--- src/rtl/img_stream_loader.sv ---
// img_stream_loader: raster pixel stream to image SRAM write port, one write per accepted beat.
// Optional LAST_CHECK_EN adds a sticky last_err flag comparing s_last against the pixel counter.
module img_stream_loader #(
    parameter int X_MAX       = 400,
    parameter int Y_MAX       = 400,
    parameter int PIXEL_DEPTH = 8,
    localparam int XW = $clog2(X_MAX) + 1,
    localparam int YW = $clog2(Y_MAX) + 1
) (
    input  logic                   clk,
    input  logic                   rst,
    input  logic                   start,
    input  logic [XW-1:0]          cfg_width,
    input  logic [YW-1:0]          cfg_height,
    input  logic                   s_valid,
    input  logic [PIXEL_DEPTH-1:0] s_data,
    input  logic                   s_last,
    output logic                   s_ready,
    output logic [XW-1:0]          x_addr_write,
    output logic [YW-1:0]          y_addr_write,
    output logic                   wen,
    output logic [PIXEL_DEPTH-1:0] wdat,
    output logic                   busy,
    output logic                   frame_done,
    output logic                   cfg_err
`ifdef LAST_CHECK_EN
    ,
    output logic                   last_err
`endif
);
    typedef enum logic [1:0] {IDLE, LOAD, DONE} state_t;
    state_t                 state_q;
    logic [XW-1:0]          w_q, x_q, x_d, xa_q;
    logic [YW-1:0]          h_q, y_q, y_d, ya_q;
    logic [PIXEL_DEPTH-1:0] wdat_q;
    logic                   wen_q, done_q, cfg_err_q;
    logic                   beat, x_end, last_pix, cfg_ok;
    always_comb begin
        beat     = s_valid && (state_q == LOAD);
        x_end    = x_q == w_q - XW'(1);
        last_pix = x_end && (y_q == h_q - YW'(1));
        x_d      = x_end ? '0 : x_q + XW'(1);
        y_d      = x_end ? y_q + YW'(1) : y_q;
        cfg_ok   = (cfg_width != '0) && (cfg_width <= XW'(X_MAX)) &&
                   (cfg_height != '0) && (cfg_height <= YW'(Y_MAX));
    end
`ifdef LAST_CHECK_EN
    logic last_err_q;
    assign last_err = last_err_q;
`else
    logic unused_s_last;
    assign unused_s_last = s_last;
`endif
    // Counters wrap past the frame after the last beat; they are reloaded on the next start.
    always_ff @(posedge clk or posedge rst) begin
        if (rst) begin
            state_q   <= IDLE;
            w_q       <= '0;
            h_q       <= '0;
            x_q       <= '0;
            y_q       <= '0;
            xa_q      <= '0;
            ya_q      <= '0;
            wdat_q    <= '0;
            wen_q     <= 1'b0;
            done_q    <= 1'b0;
            cfg_err_q <= 1'b0;
`ifdef LAST_CHECK_EN
            last_err_q <= 1'b0;
`endif
        end else begin
            wen_q  <= 1'b0;
            done_q <= 1'b0;
            case (state_q)
                IDLE: if (start) begin
                    if (cfg_ok) begin
                        w_q       <= cfg_width;
                        h_q       <= cfg_height;
                        x_q       <= '0;
                        y_q       <= '0;
                        cfg_err_q <= 1'b0;
`ifdef LAST_CHECK_EN
                        last_err_q <= 1'b0;
`endif
                        state_q   <= LOAD;
                    end else begin
                        cfg_err_q <= 1'b1;
                    end
                end
                LOAD: if (beat) begin
                    wen_q   <= 1'b1;
                    wdat_q  <= s_data;
                    xa_q    <= x_q;
                    ya_q    <= y_q;
                    x_q     <= x_d;
                    y_q     <= y_d;
                    state_q <= last_pix ? DONE : LOAD;
`ifdef LAST_CHECK_EN
                    if (s_last != last_pix) last_err_q <= 1'b1;
`endif
                end
                DONE: begin
                    done_q  <= 1'b1;
                    state_q <= IDLE;
                end
                default: state_q <= IDLE;
            endcase
        end
    end
    assign s_ready      = state_q == LOAD;
    assign busy         = state_q == LOAD;
    assign x_addr_write = xa_q;
    assign y_addr_write = ya_q;
    assign wen          = wen_q;
    assign wdat         = wdat_q;
    assign frame_done   = done_q;
    assign cfg_err      = cfg_err_q;
endmodule

--- config.mk ---
export PLATFORM = asap7
export DESIGN_NAME = img_stream_loader
export DESIGN_NICKNAME = d
export VERILOG_FILES = /design/src/rtl/img_stream_loader.sv
export SDC_FILE = /design/constraint.sdc
export NUM_CORES = 1
export LEC_CHECK = 0
export ABC_CLOCK_PERIOD_IN_PS = 460
export BUFFER_PORTS_ARGS = -buffer_cell BUFx2_ASAP7_75t_R
export CAP_MARGIN = 5
export CORE_ASPECT_RATIO = 1.1
export CORE_MARGIN = 1
export CORE_UTILIZATION = 53
export CORNER = WC
export DETAILED_ROUTE_END_ITERATION = 10
export PLACE_DENSITY = 0.79
export SKIP_LAST_GASP = 1
export SLEW_MARGIN = 10
export SYNTH_ARGS = -nofsm -noshare
export SYNTH_HDL_FRONTEND = slang
export SYNTH_SLANG_ARGS = --single-unit
--- constraint.sdc ---
# times in ps, capacitances in fF
create_clock -name clk -period 460 [get_ports clk]
set_input_delay 23 -clock clk [delete_from_list [all_inputs] [get_ports clk]]
set_output_delay 23 -clock clk [all_outputs]
set_load 5 [all_outputs]
### Word-level counts from Yosys, hierarchy flattened

Index checks and enable logic that the tools add are counted.

* multiplexer cells: 17
* equality and inequality tests: 8
* shifts and indexed selects: 0
* order comparisons: 2
* add/sub/neg operators: 4
* $mul: 0
* divide/modulo/power cells: 0
* reductions and logical operators: 15
* bitwise operators: 0

Operators by type and width (count)
* $mux 10: 6
* $pmux 10 s2: 2
* $add 10x1->10 const B: 2
* $eq 10x10->1: 2
* $le 10x9->1 const B: 2
* $reduce_bool 10->1: 2
* $sub 10x1->10 const B: 2
* $mux 2: 4
* $reduce_and 3->1: 2
* $logic_and 1x1->1: 5
* $reduce_and 5->1: 1
* $mux 1: 4
* $ne 2x1->1 const B: 2
* $ne 2x2->1 const B: 2
* $pmux 2 s2: 1
* $reduce_and 2->1: 2
* $reduce_and 4->1: 1
* $eq 2x1->1 const B: 1
* $eq 2x2->1 const B: 1
* $logic_not 2->1: 1
* $reduce_bool 2->1: 1

* input bits: 33
* latch bits: 0
* memory bits (read-only): 0
* memories kept: 0
* word-level logic and storage cells: 57
* bits in writable memories: 0
* register bits: 73

### Longest topological paths before layout

Gate-level depths: netlist (run 1).

* depth after elaboration: 7
* depth in mapped cells: 9
* mapped depth without buffers: 8

### Worst setup path before layout (run 1)

No wires, ideal clock.

* path type: reg-to-reg
* start: register x_q[1]
* end: register x_q[8]
* stages on the path, launching flop included: 9
* setup slack: -53.9 ps
* data arrival time: 478.8 ps
* clock period less this slack: 513.9 ps
* path buffers: 1
* path through: DFFASRHQNx1 -> BUFx6f -> OR3x1 -> OR2x2 -> OR5x1 -> OA22x2 -> OR5x1 -> NAND2x1 -> AND3x2

* word-level cells in the longest chain between the ends: 4
* elaborated cells between the ends (all ways): 5

RTL lines
* from (decl): RTL line 33 `logic [XW-1:0] w_q, x_q, x_d, xa_q;`
* from (signal assigned): RTL line 60 `x_q <= '0;`
* from (signal assigned): RTL line 79 `x_q <= '0;`
* from (signal assigned): RTL line 95 `x_q <= x_d;`
* $add 10x1->10 or $eq 10x10->1 (tied branches): RTL line 42, 40
* $mux 10 *: RTL line 42 `x_d = x_end ? '0 : x_q + XW'(1);`
* $mux 10 *: RTL line 90 `LOAD: if (beat) begin`
* $pmux 10 s2 *: RTL line 74 `case (state_q)`

Mark *: on every way between the ends. The rest lies on a longest branch, timed or not. The select of a mux whose other input is x is not followed.
A chain may end at the register's enable or synchronous reset.

### Worst setup path in the final report (run 1)

* start: register w_q[3]
* end: register y_q[8]

* word-level cells in the longest chain between the ends: 4

RTL lines
* from (decl): RTL line 33
* from (signal assigned): RTL line 77 `w_q <= cfg_width;`
* $sub 10x1->10: RTL line 40 `x_end = x_q == w_q - XW'(1);`
* $eq 10x10->1: RTL line 40
* $ne 2x1->1 (no line)
* $reduce_and 5->1 (no line)
* to (signal assigned): RTL line 96 `y_q <= y_d;`
* to (decl): RTL line 34 `logic [YW-1:0] h_q, y_q, y_d, ya_q;`

Every way passes these cells.

==> impl_results.md, run 1 <==
* Fin crit share at 108%
* First-pass GRT wire length at 2070 um
* Via density at 6.19
* Synth area leaders: DFFASRHQNx1 (45%), OA21x2 (7.8%), NAND2x1 (5.8%)
* WL final at around 1300 um
* Slowest cell on crit path: DFFASRHQNx1
* GR peak layer: M2
* GR Util M2 at 21.9%
* Syn avg cell area at approximately 0.14 sq um
* Detailed placer's ending HPWL at ~960 um
* Largest delay contributor family on the critical path: simple AND/OR/NAND/NOR gates
* Router iterations before antenna repair at 3
* Unrepaired setup endpoints after global routing: true
* Area of the multi-input gates at 30.2 sq um
* Area grow syn2layout at 34.1%
* Power Dens Cells at around 7600 nW/um^2
* Root Buffer: BUFx4
* Final antenna-violating net count at 0
* Status: finished, violations left
* Site Rows at between 40 and 50
* Die height at around 13 um
* Commonest cells in the netlist: DFFASRHQNx1 (73), INVx1 (60), OA21x2 (47), NAND2x1 (41), XNOR2x2 (18)
* Average wire per standard cell at ~1.7 um
* Max Fanout on Critical Path at 6
* Vias in the first global route at between 4000 and 5000
* 1st-iter DRT viols at 90
* Leading area contributor after synthesis: DFFASRHQNx1
* Nets at 713
* Pleak at 880 nW
* Minimum clock period at 498 ps
* Top-area cell type share of the netlist area at 44.8%
* M4 usage at 2.40%
* Clock Latency Late Sink at approximately 93 ps
* Most used DFF post-synth: DFFASRHQNx1
* Area of placed instances at 76.3 sq um
* Core area at around 110 sq um
* Top-count cell post-synth: DFFASRHQNx1
* Synth cell types at 39
* Final Util at 72.8%
* Worst-path clk slew at 38 ps
* IO Pins at 66
* FF/Latch Area at 27.7 sq um
* Crit path kind: register to register
* CTS max path bufs at 2
* Residual DRC at 0
* CP Launch Point: w_q[3]
* Critical path capture point type: register
* Gpl congestion at ~0.57
* Mapped Area at between 60 and 70 sq um
* Arrival @ worst endpoint at 563 ps
* CTS tree: built
* Hold Vio Cnt, Final at 0
* Starting Density at 54.3%
* Port-buffer cells at 64
* Max_slew headroom at 45.8%
* Pin count of the biggest net entering global routing at between 40 and 50
* Asr flop ratio synth at 100%
* Setup violators final at 22
* Clock sink count at 73
* Total GRT Usage at 9.72%
* Critical R2R Launch: w_q[3]
* Worst slew pin tran at 173 ps
* Share of layout cells above drive strength 1 at just over 50%
* Startpoint types: register
* #FFs+latches synth at 73
* Hold Path Origin: s_data[7]
* Max VDD drop at 0.00474 V
* CP Cell Sequence: BUFx3 > AND4x1 > XNOR2x2 > INVx1 > OA211x2 > AND5x2 > AND3x1 > OR2x2
* Max-slew violations at 0
* Fmax at around 2000 MHz
* Failing checks: setup timing
* HP Class: input pin to register
* Final worst-path setup slack at -37.9 ps
* Diodes inserted at 0
* Vias at 4749
* Pre-CTS setup slack at -32.0 ps
* Seq/Total Area, Yosys at 44.8%
* Critical path buffers and inverters at 2
* Cells after Synth at around 430
* Slowest stage delay, CP at 116 ps
* Max H-tree Level at 3
* Max-cap violations at 0
* Clock skew at 6.74 ps
* Die width at 12.3 um
* TritonCTS buffer count at 9
* Yosys warns at 1
* Design Area, Final at 82.7 sq um
* Grt ovf at 0
* M3 Usage GRT at 20.4%
* Fill count at 542
* Worst Path Required at 525 ps
* Die ar. at 164 sq um
==> what timing repair did <==
item,4_1_cts,5_1_grt
hold buffers,50,0
endpoints found under the setup margin,22,30
setup buffers,7,0
resized for setup,5,4
hold endpoints to repair,61,0
pin swaps,27,5
==> layout make-up <==
type / instances / share of cell area (%)
inverter: 61 / 3.33
tap: 82 / 2.89
tie: 73 / 3.86
clock inverter: 5 / 0.546
multi-input combinational: 274 / 36.5
timing repair buffer: 188 / 17.8
sequential: 73 / 33.4
clock buffer: 11 / 1.57
==> registers in the layout, summed over array words and instances, names as in the netlist <==
name	count
frame_done	1
x_q	10
y_q	10
h_q	10
y_addr_write	10
state_q	2
wdat	8
cfg_err	1
w_q	10
x_addr_write	10
wen	1
==> routing by layer <==
layer | wire, um | part of all wire (%)
M2 | 453 | 36
M3 | 653 | 51
M4 | 131 | 10
M5 | 30 | 2.4
M6 | 0 | 0
M7 | 0 | 0
==> power breakdown <==
part	internal [mW]	total, mW	switching (mW)
sequential	0.190	0.215	0.0251
clock	0.0450	0.0993	0.0542
combinational	0.148	0.314	0.165
==> worst register-to-register path, delay by kind of cell (launching register included) <==
| kind | cells | stage delay, ps |
|---|---|---|
| simple gates | 4 | 183 |
| buf+inv | 2 | 55 |
| compound gates | 1 | 56 |
| xor+xnor | 1 | 62 |
| flops | 1 | 116 |
==> metrics by stage <==
| step | power, mW | instances | TNS, ps | hold slack, ps |
|---|---|---|---|---|
| after detailed placement | 0.521 | 694 | -502 | 51.8 |
| after global routing | 0.652 | 767 | -883 | 3.52 |
| after global placement | 0.515 | 694 | -380 | 52.6 |
| after floorplan | 0.444 | 503 | -517 | 13.2 |
| after CTS | 0.629 | 767 | -519 | 6.86 |
| final | 0.628 | 767 | -653 | 8.97 |
==> kinds of logic (layout without fill, tap and decap cells) <==
logic type | count (synthesis) | in the layout | share of synthesized area [%]
AND/OR/NAND/NOR | 154 | 154 | 23.9
AO/OA/AOI/OAI | 91 | 91 | 16.3
buffers and inverters | 83 | 265 | 7.39
flip-flops | 73 | 73 | 44.8
XOR/XNOR | 28 | 28 | 7.28
adder cells (fa/ha/maj) | 1 | 1 | 0.213
other | 1 | 73 | 0.0709
==> layout by cell type (no fill, tap or decap), types with 3 or more instances in the layout <==
master	n
BUFx6f	7
XOR2x2	10
NAND2x1	40
TIEHIx1	73
OR4x1	7
XNOR2x2	18
AO21x1	8
BUFx4	9
OAI21x1	6
OAI22x1	5
AOI21x1	8
AO22x1	3
NOR2x1	13
OR5x1	5
AND5x2	4
DFFASRHQNx1	73
OR3x1	9
AND3x2	3
NAND2x2	5
AND4x1	13
BUFx3	8
AND5x1	3
OR2x2	16
OA21x2	47
AND3x1	12
BUFx2	169
OA211x2	9
AND2x2	16
INVx3	3
INVx1	57
==> path summary, 6_finish.rpt <==
check | endpoint | slack (ps) | cells past startpoint
max | y_q[8] | -38 | 8
min | wdat[7] | 9 | 4
max reg2reg | y_q[8] | -38 | 8
min reg2reg | y_addr_write[8] | 85 | 1
max in group asynchronous | h_q[3] | 283 | 5
min in group asynchronous | wen | 13 | 4
No activity file was read; power rests on OpenSTA's default activity.
==> run 2, diff against run 1 <==
- ABC_CLOCK_PERIOD_IN_PS: 460 -> 560
- CELL_PAD_IN_SITES_DETAIL_PLACEMENT: not set -> 0
- CELL_PAD_IN_SITES_GLOBAL_PLACEMENT: not set -> 2
- CORE_UTILIZATION: 53 -> 40
- CTS_BUF_LIST: not set -> BUFx8_ASAP7_75t_R
- PLACE_DENSITY: 0.79 -> not set
- PLACE_DENSITY_LB_ADDON: not set -> 0.1
- clock period: 460 -> 560 ps (I/O delays scaled with it)
==> impl_results.md, run 2 (synthesis results as in run 1) <==
* Share of layout cells above drive strength 1 at 42.3% (was 50.5%)
* Crit-path most repeated cell: AND4x1
* R2r endpoint: y_q[8] (unchanged)
* Worst-path clk slew at 24 ps (was 38 ps)
* Minimum clock period at 536 ps (was 498 ps)
* Design Area, Final at 75.8 sq um (was 82.7 sq um)
* Power Dens Cells at 6630 nW/um^2 (was 7600 nW/um^2)
* Vias in the first global route at 4067 (was 4534)
* Slowest stage delay, CP at 131 ps (was 116 ps)
* TritonCTS buffer count at 9 (unchanged)
* Clock skew at 4.44 ps (was 6.74 ps)
* Starting Density at 41.3% (was 54.3%)
* Placed insts at 662 (was 694)
* Cell depth of the worst min-delay path at 3 (was 4)
* HP Class: input pin to register (unchanged)
* Max H-tree Level at 3 (unchanged)
* Die ar. at 208 sq um (was 164 sq um)
* Die width at 13.8 um (was 12.3 um)
* Root Buffer: BUFx8 (was BUFx4)
* Fmax at 1870 MHz (was 2010 MHz)
* Clock sink count at 73 (unchanged)
* Site Rows at 47 (was 41)
* FF-to-FF setup slack at 24 ps (was -38 ps)
* Max_slew headroom at 21.3% (was 45.8%)
* Critical path capture point type: register (unchanged)
* Max Fanout on Critical Path at 8 (was 6)
* Pleak at 743 nW (was 880 nW)
* Worst Path Required at 605 ps (was 525 ps)
* Finished Layout Cells at 697 (was 767)
* Max VDD drop at 0.00153 V (was 0.00474 V)
* CTS tree: built (unchanged)
* Arrival @ worst endpoint at 581 ps (was 563 ps)
* Final antenna-violating net count at 0 (unchanged)
* Via density at 6.16 (was 6.19)
* WL final at 1180 um (was 1270 um)
* IO Pins at 66 (unchanged)
* Vias at 4294 (was 4749)
* Startpoint types: register (unchanged)
* 1st-iter DRT viols at 79 (was 90)
* Critical R2R Launch: w_q[2] (was w_q[3])
* Fill count at 810 (was 542)
* Setup TNS at 0 ps (was -653 ps)
* Nets at 632 (was 713)
* Router iterations before antenna repair at 4 (was 3)
* Die height at 15.0 um (was 13.3 um)
* Fin crit share at 95.7% (was 108%)
* First-pass GRT wire length at 1940 um (was 2070 um)
* Diodes inserted at 0 (unchanged)
* Gpl congestion at 0.544 (was 0.570)
* Worst Hold End: wdat[7] (unchanged)
* Slowest cell on crit path: DFFASRHQNx1 (unchanged)
* Residual DRC at 0 (unchanged)
* Setup violators final at 0 (was 22)
* Area of placed instances at 72.2 sq um (was 76.3 sq um)
* Detailed placer's ending HPWL at 876 um (was 959 um)
* Total GRT Usage at 7.19% (was 9.72%)
* Pin count of the biggest net entering global routing at 55 (was 41)
* CP Cell Sequence: AND4x1 > AND4x1 > OA21x2 > OA211x2 > AND5x1 > AND3x1 > OR2x2 (was BUFx3 > AND4x1 > XNOR2x2 > INVx1 > OA211x2 > AND5x2 > AND3x1 > OR2x2)
* Setup Buffers After CTS at 0 (was 7)
* Grt ovf at 0 (unchanged)
* Pre-CTS setup slack at 31.3 ps (was -32.0 ps)
* Status: completed (was finished, violations left)
* Hold Path Origin: s_data[7] (unchanged)
* Commonest non-fill, non-tap cell in the layout: BUFx2 (unchanged)
* Max-slew violations at 0 (unchanged)
* Final Util at 50.7% (was 72.8%)
* Crit path kind: register to register (unchanged)
* Max-cap violations at 0 (unchanged)
* Final worst-path setup slack at 24.3 ps (was -37.9 ps)
* Reg2Reg Depth at 7 (was 8)
* Commonest cells after routing, fill and taps aside: BUFx2 (103), DFFASRHQNx1 (73), TIEHIx1 (73) (was BUFx2 (169), DFFASRHQNx1 (73), TIEHIx1 (73))
* Unrepaired setup endpoints after global routing: false (was true)
* CTS max path bufs at 2 (unchanged)
* Average wire per standard cell at 1.69 um (was 1.65 um)
* Core area at 149 sq um (was 114 sq um)
* Worst slew pin tran at 252 ps (was 173 ps)
* Area grow syn2layout at 22.8% (was 34.1%)
* Hold Vio Cnt, Final at 0 (unchanged)
* Clock Latency Late Sink at 76 ps (was 93 ps)
* Port-buffer cells at 64 (unchanged)
-- run 2: cell types whose count changed in the layout (fill, tap and decap cells not counted), moves of 3 or more --
cell | previous run | this run
AND5x2 | 4 | 0
INVx2 | 2 | 5
BUFx3 | 8 | 3
BUFx4 | 9 | 0
BUFx8 | 1 | 10
AND5x1 | 3 | 7
BUFx6f | 7 | 0
BUFx2 | 169 | 103
-- run 2: where the power goes --
group          switching [mW]  internal, mW  leakage (nW)
logic                   0.122         0.103           533
registers              0.0251         0.157           171
clock network          0.0448        0.0502          38.7
-- run 2: area by class of cell --
class | instances | area, sq um | share of cell area [%]
tie cells | 73 | 3.19 | 4.21
clock inverters | 5 | 0.379 | 0.500
inverters | 61 | 2.73 | 3.60
repair buffers | 107 | 7.89 | 10.4
multi-input cells | 274 | 29.4 | 38.8
well taps | 94 | 2.74 | 3.62
flip-flops and latches | 73 | 27.7 | 36.5
clock buffers | 10 | 1.75 | 2.31
-- run 2: worst max path at each step --
stage,slack [ps],cells after the start,startpoint,end
6_report,24,7,w_q[2],y_q[8]
5_1_grt,10,7,w_q[2],y_q[8]
4_1_cts,24,7,w_q[2],y_q[8]
3_5_place_dp,31,7,w_q[2],y_q[8]
3_3_place_gp,37,7,w_q[2],y_q[8]
2_1_floorplan,46,8,x_q[1],x_q[8]
-- run 2: critical path, delay by kind of cell, from the launching register on --
family	cells	cell delay, ps
compound gates	2	94
flops	1	131
simple gates	5	278
-- run 2: through the flow --
stage               hold slack, ps  total power [mW]
floorplan                     18.2             0.363
global route                  4.56             0.523
global placement              56.2             0.408
detailed placement            56.5             0.410
finish                        9.17             0.503
CTS                           5.95             0.507
-- run 2: what timing repair did --
action | 4_1_cts | 5_1_grt
hold buffers | 20 | 0
resized for setup | 0 | 0
setup endpoints to repair | 0 | 0
endpoints found under the hold margin | 19 | 0
-- run 2: routing by layer --
layer / global-route usage (%) / wire length, um / part of all wire [%]
M2: 17.6 / 537 / 46
M3: 13.3 / 538 / 46
M4: 1.82 / 66 / 5.6
M5: 2.67 / 36 / 3.1
M6: 0 / 0 / 0
M7: 0 / 0 / 0
==> run 3, diff against run 2 <==
- ABC_AREA: not set -> 1
- CTS_BUF_LIST: BUFx8_ASAP7_75t_R -> BUFx4_ASAP7_75t_R
==> impl_results.md, run 3 <==
* Die height at 15.9 um (was 15.0 um)
* Clock sink count at 73 (unchanged)
* Reg2Reg Depth at 12 (was 7)
* R2r endpoint: y_q[6] (was y_q[8])
* Worst Path Required at 623 ps (was 605 ps)
* Synth area leaders: DFFASRHQNx1 (39%), NOR2x1 (7.9%), NAND2x1 (7.4%) (was DFFASRHQNx1 (45%), OA21x2 (7.8%), NAND2x1 (5.8%))
* #FFs+latches synth at 73 (unchanged)
* Arrival @ worst endpoint at 587 ps (was 581 ps)
* Critical path capture point type: register (unchanged)
* Nets at 748 (was 632)
* Minimum clock period at 523 ps (was 536 ps)
* Max_slew headroom at 30.6% (was 21.3%)
* Power Dens Cells at 5480 nW/um^2 (was 6630 nW/um^2)
* Area of placed instances at 81.0 sq um (was 72.2 sq um)
* Seq/Total Area, Yosys at 39.2% (was 44.8%)
* CTS max path bufs at 2 (unchanged)
* Grt ovf at 0 (unchanged)
* Crit path to: y_q[6] (was y_q[8])
* CP Cell Sequence: BUFx2 > NAND3x1 > NAND2x1 > NOR2x1 > OAI21x1 > NOR2x1 > NAND2x1 > NOR2x1 > AOI21x1 > BUFx6f > OAI21x1 > NAND2x1 (was AND4x1 > AND4x1 > OA21x2 > OA211x2 > AND5x1 > AND3x1 > OR2x2)
* Total GRT Usage at 7.39% (was 7.19%)
* HP Class: input pin to register (unchanged)
* CTS tree: built (unchanged)
* Clock skew at 6.27 ps (was 4.44 ps)
* Synth cell types at 24 (was 39)
* Vias at 4776 (was 4294)
* Core area at 173 sq um (was 149 sq um)
* Crit path kind: register to register (unchanged)
* Critical R2R Launch: w_q[0] (was w_q[2])
* Setup violators final at 0 (unchanged)
* Slowest cell on crit path: DFFASRHQNx1 (unchanged)
* Unrepaired setup endpoints after global routing: false (unchanged)
* Residual DRC at 0 (unchanged)
* First-pass GRT wire length at 2190 um (was 1940 um)
* Site Rows at 51 (was 47)
* Startpoint types: register (unchanged)
* Router iterations before antenna repair at 4 (unchanged)
* Cells after Synth at 529 (was 431)
* Pin count of the biggest net entering global routing at 47 (was 55)
* Asr flop ratio synth at 100% (unchanged)
* Commonest cells after routing, fill and taps aside: BUFx2 (119), INVx1 (81), DFFASRHQNx1 (73), TIEHIx1 (73), NOR2x1 (64) (was BUFx2 (103), DFFASRHQNx1 (73), TIEHIx1 (73))
* Tot Pwr at 0.469 mW (was 0.503 mW)
* Mapped Area at 70.5 sq um (was 61.7 sq um)
* Hold Vio Cnt, Final at 0 (unchanged)
* IO Pins at 66 (unchanged)
* Vias in the first global route at 4556 (was 4067)
* Final antenna-violating net count at 0 (unchanged)
* Status: completed (unchanged)
* Fmax at 1910 MHz (was 1870 MHz)
* TritonCTS buffer count at 9 (unchanged)
* Worst slew pin tran at 222 ps (was 252 ps)
* Pleak at 819 nW (was 743 nW)
* Final Util at 49.4% (was 50.7%)
* Share of layout cells above drive strength 1 at 29.4% (was 42.3%)
* Worst-path clk slew at 34 ps (was 24 ps)
* Clock Latency Late Sink at 93 ps (was 76 ps)
* Fin crit share at 93.4% (was 95.7%)
* Most used DFF post-synth: DFFASRHQNx1 (unchanged)
* Die ar. at 233 sq um (was 208 sq um)
* Yosys warns at 1 (unchanged)
* Port-buffer cells at 64 (unchanged)
* Setup TNS at 0 ps (unchanged)
* Average wire per standard cell at 1.63 um (was 1.69 um)
* Max VDD drop at 0.00130 V (was 0.00153 V)
* Root Buffer: BUFx4 (was BUFx8)
* Via density at 5.81 (was 6.16)
* Syn avg cell area at 0.133 sq um (was 0.143 sq um)
* Top-area cell type share of the netlist area at 39.2% (was 44.8%)
* Starting Density at 40.7% (was 41.3%)
* Diodes inserted at 0 (unchanged)
* 1st-iter DRT viols at 140 (was 79)
* Max-slew violations at 0 (unchanged)
* Max H-tree Level at 3 (unchanged)
* Max-cap violations at 0 (unchanged)
* FF-to-FF setup slack at 37 ps (was 24 ps)
* Detailed placer's ending HPWL at 1010 um (was 876 um)
* WL final at 1340 um (was 1180 um)
* Top-count cell post-synth: INVx1 (was DFFASRHQNx1)
* Area grow syn2layout at 21.4% (was 22.8%)
* Die width at 14.7 um (was 13.8 um)
* CP Launch Point: w_q[0] (was w_q[2])
* Commonest cells in the netlist: INVx1 (82), DFFASRHQNx1 (73), NOR2x1 (64), NAND2x1 (60), AO21x1 (37) (was DFFASRHQNx1 (73), INVx1 (60), OA21x2 (47), NAND2x1 (41), XNOR2x2 (18))
* Gpl congestion at 0.533 (was 0.544)
* Max Fanout on Critical Path at 10 (was 8)
* Leading area contributor after synthesis: DFFASRHQNx1 (unchanged)
* Slowest stage delay, CP at 102 ps (was 131 ps)
* Commonest non-fill, non-tap cell in the layout: BUFx2 (unchanged)
* Design Area, Final at 85.6 sq um (was 75.8 sq um)
[run 3: cell types whose count changed in the layout (fill, tap and decap cells not counted), moves of 10 or more]
cell	delta
AND3x1	+19
AND4x1	-13
AO21x1	+29
BUFx2	+16
BUFx8	-10
INVx1	+23
NAND2x1	+19
NAND3x1	+29
NOR2x1	+51
OA21x2	-34
OAI21x1	+26
OR2x2	-14
[run 3: cell families after synthesis]
family	share of synthesized area [%]
and+or+nand+nor	31.7
buffers and inverters	7.94
AOI/OAI and AO/OA	14.4
DFF	39.2
xor gates and xnor gates	6.62
other	0.0620
[run 3: worst min-delay path by stage]
stage | from | endpoint | slack, ps | depth (start not counted)
floorplan | cfg_width[0] | w_q[0] | 43 | 1
global placement | cfg_width[6] | w_q[6] | 70 | 2
detailed placement | cfg_width[6] | w_q[6] | 71 | 2
CTS | s_data[0] | wdat[0] | 0.6 | 4
global route | s_data[1] | wdat[1] | 1 | 4
finish | s_data[1] | wdat[1] | 9 | 4
[run 3: layer usage]
| layer | track usage [%] | wire length (um) | part of all wire [%] |
|---|---|---|---|
| M6 | 0 | 0 | 0 |
| M4 | 1.87 | 71 | 5.3 |
| M7 | 0 | 0 | 0 |
| M5 | 2.49 | 46 | 3.4 |
| M2 | 16.6 | 569 | 42 |
| M3 | 15.1 | 652 | 49 |
[run 3: critical path: cells and delay by family (launching register included)]
family / cells / cell delay [ps]
compound gates: 3 / 86
buf+inv: 2 / 104
flops: 1 / 102
simple gates: 7 / 197
[run 3: repair_timing]
| action | in CTS | in global routing |
|---|---|---|
| resized for setup | 0 | 1 |
| setup endpoints to repair | 0 | 10 |
| hold endpoints to repair | 72 | 5 |
| setup buffers | 0 | 1 |
| hold buffers | 37 | 5 |
[run 3: cell type report]
type | count | area, sq um
fillers | 956 | 87.7
clock buffers | 9 | 0.919
well taps | 102 | 2.97
flip-flops and latches | 73 | 27.7
tie cells | 73 | 3.19
repair buffers | 127 | 9.55
clock inverters | 7 | 0.452
multi-input cells | 349 | 37.2
inverters | 82 | 3.62
[run 3: power breakdown]
group	switching (mW)	internal, mW	leakage (nW)
clock	0.0424	0.0257	20.9
combinational	0.140	0.102	644
sequential	0.0243	0.133	154
total	0.207	0.261	819
[run 3: per-stage QoR]
stage / hold slack [ps] / setup slack (ps) / cells
floorplan: 42.8 / 48.2 / 601
global placement: 70.4 / 29.5 / 763
detailed placement: 70.7 / 22.6 / 763
CTS: 0.568 / 16.9 / 816
global route: 1.11 / 6.25 / 822
finish: 8.66 / 36.7 / 822
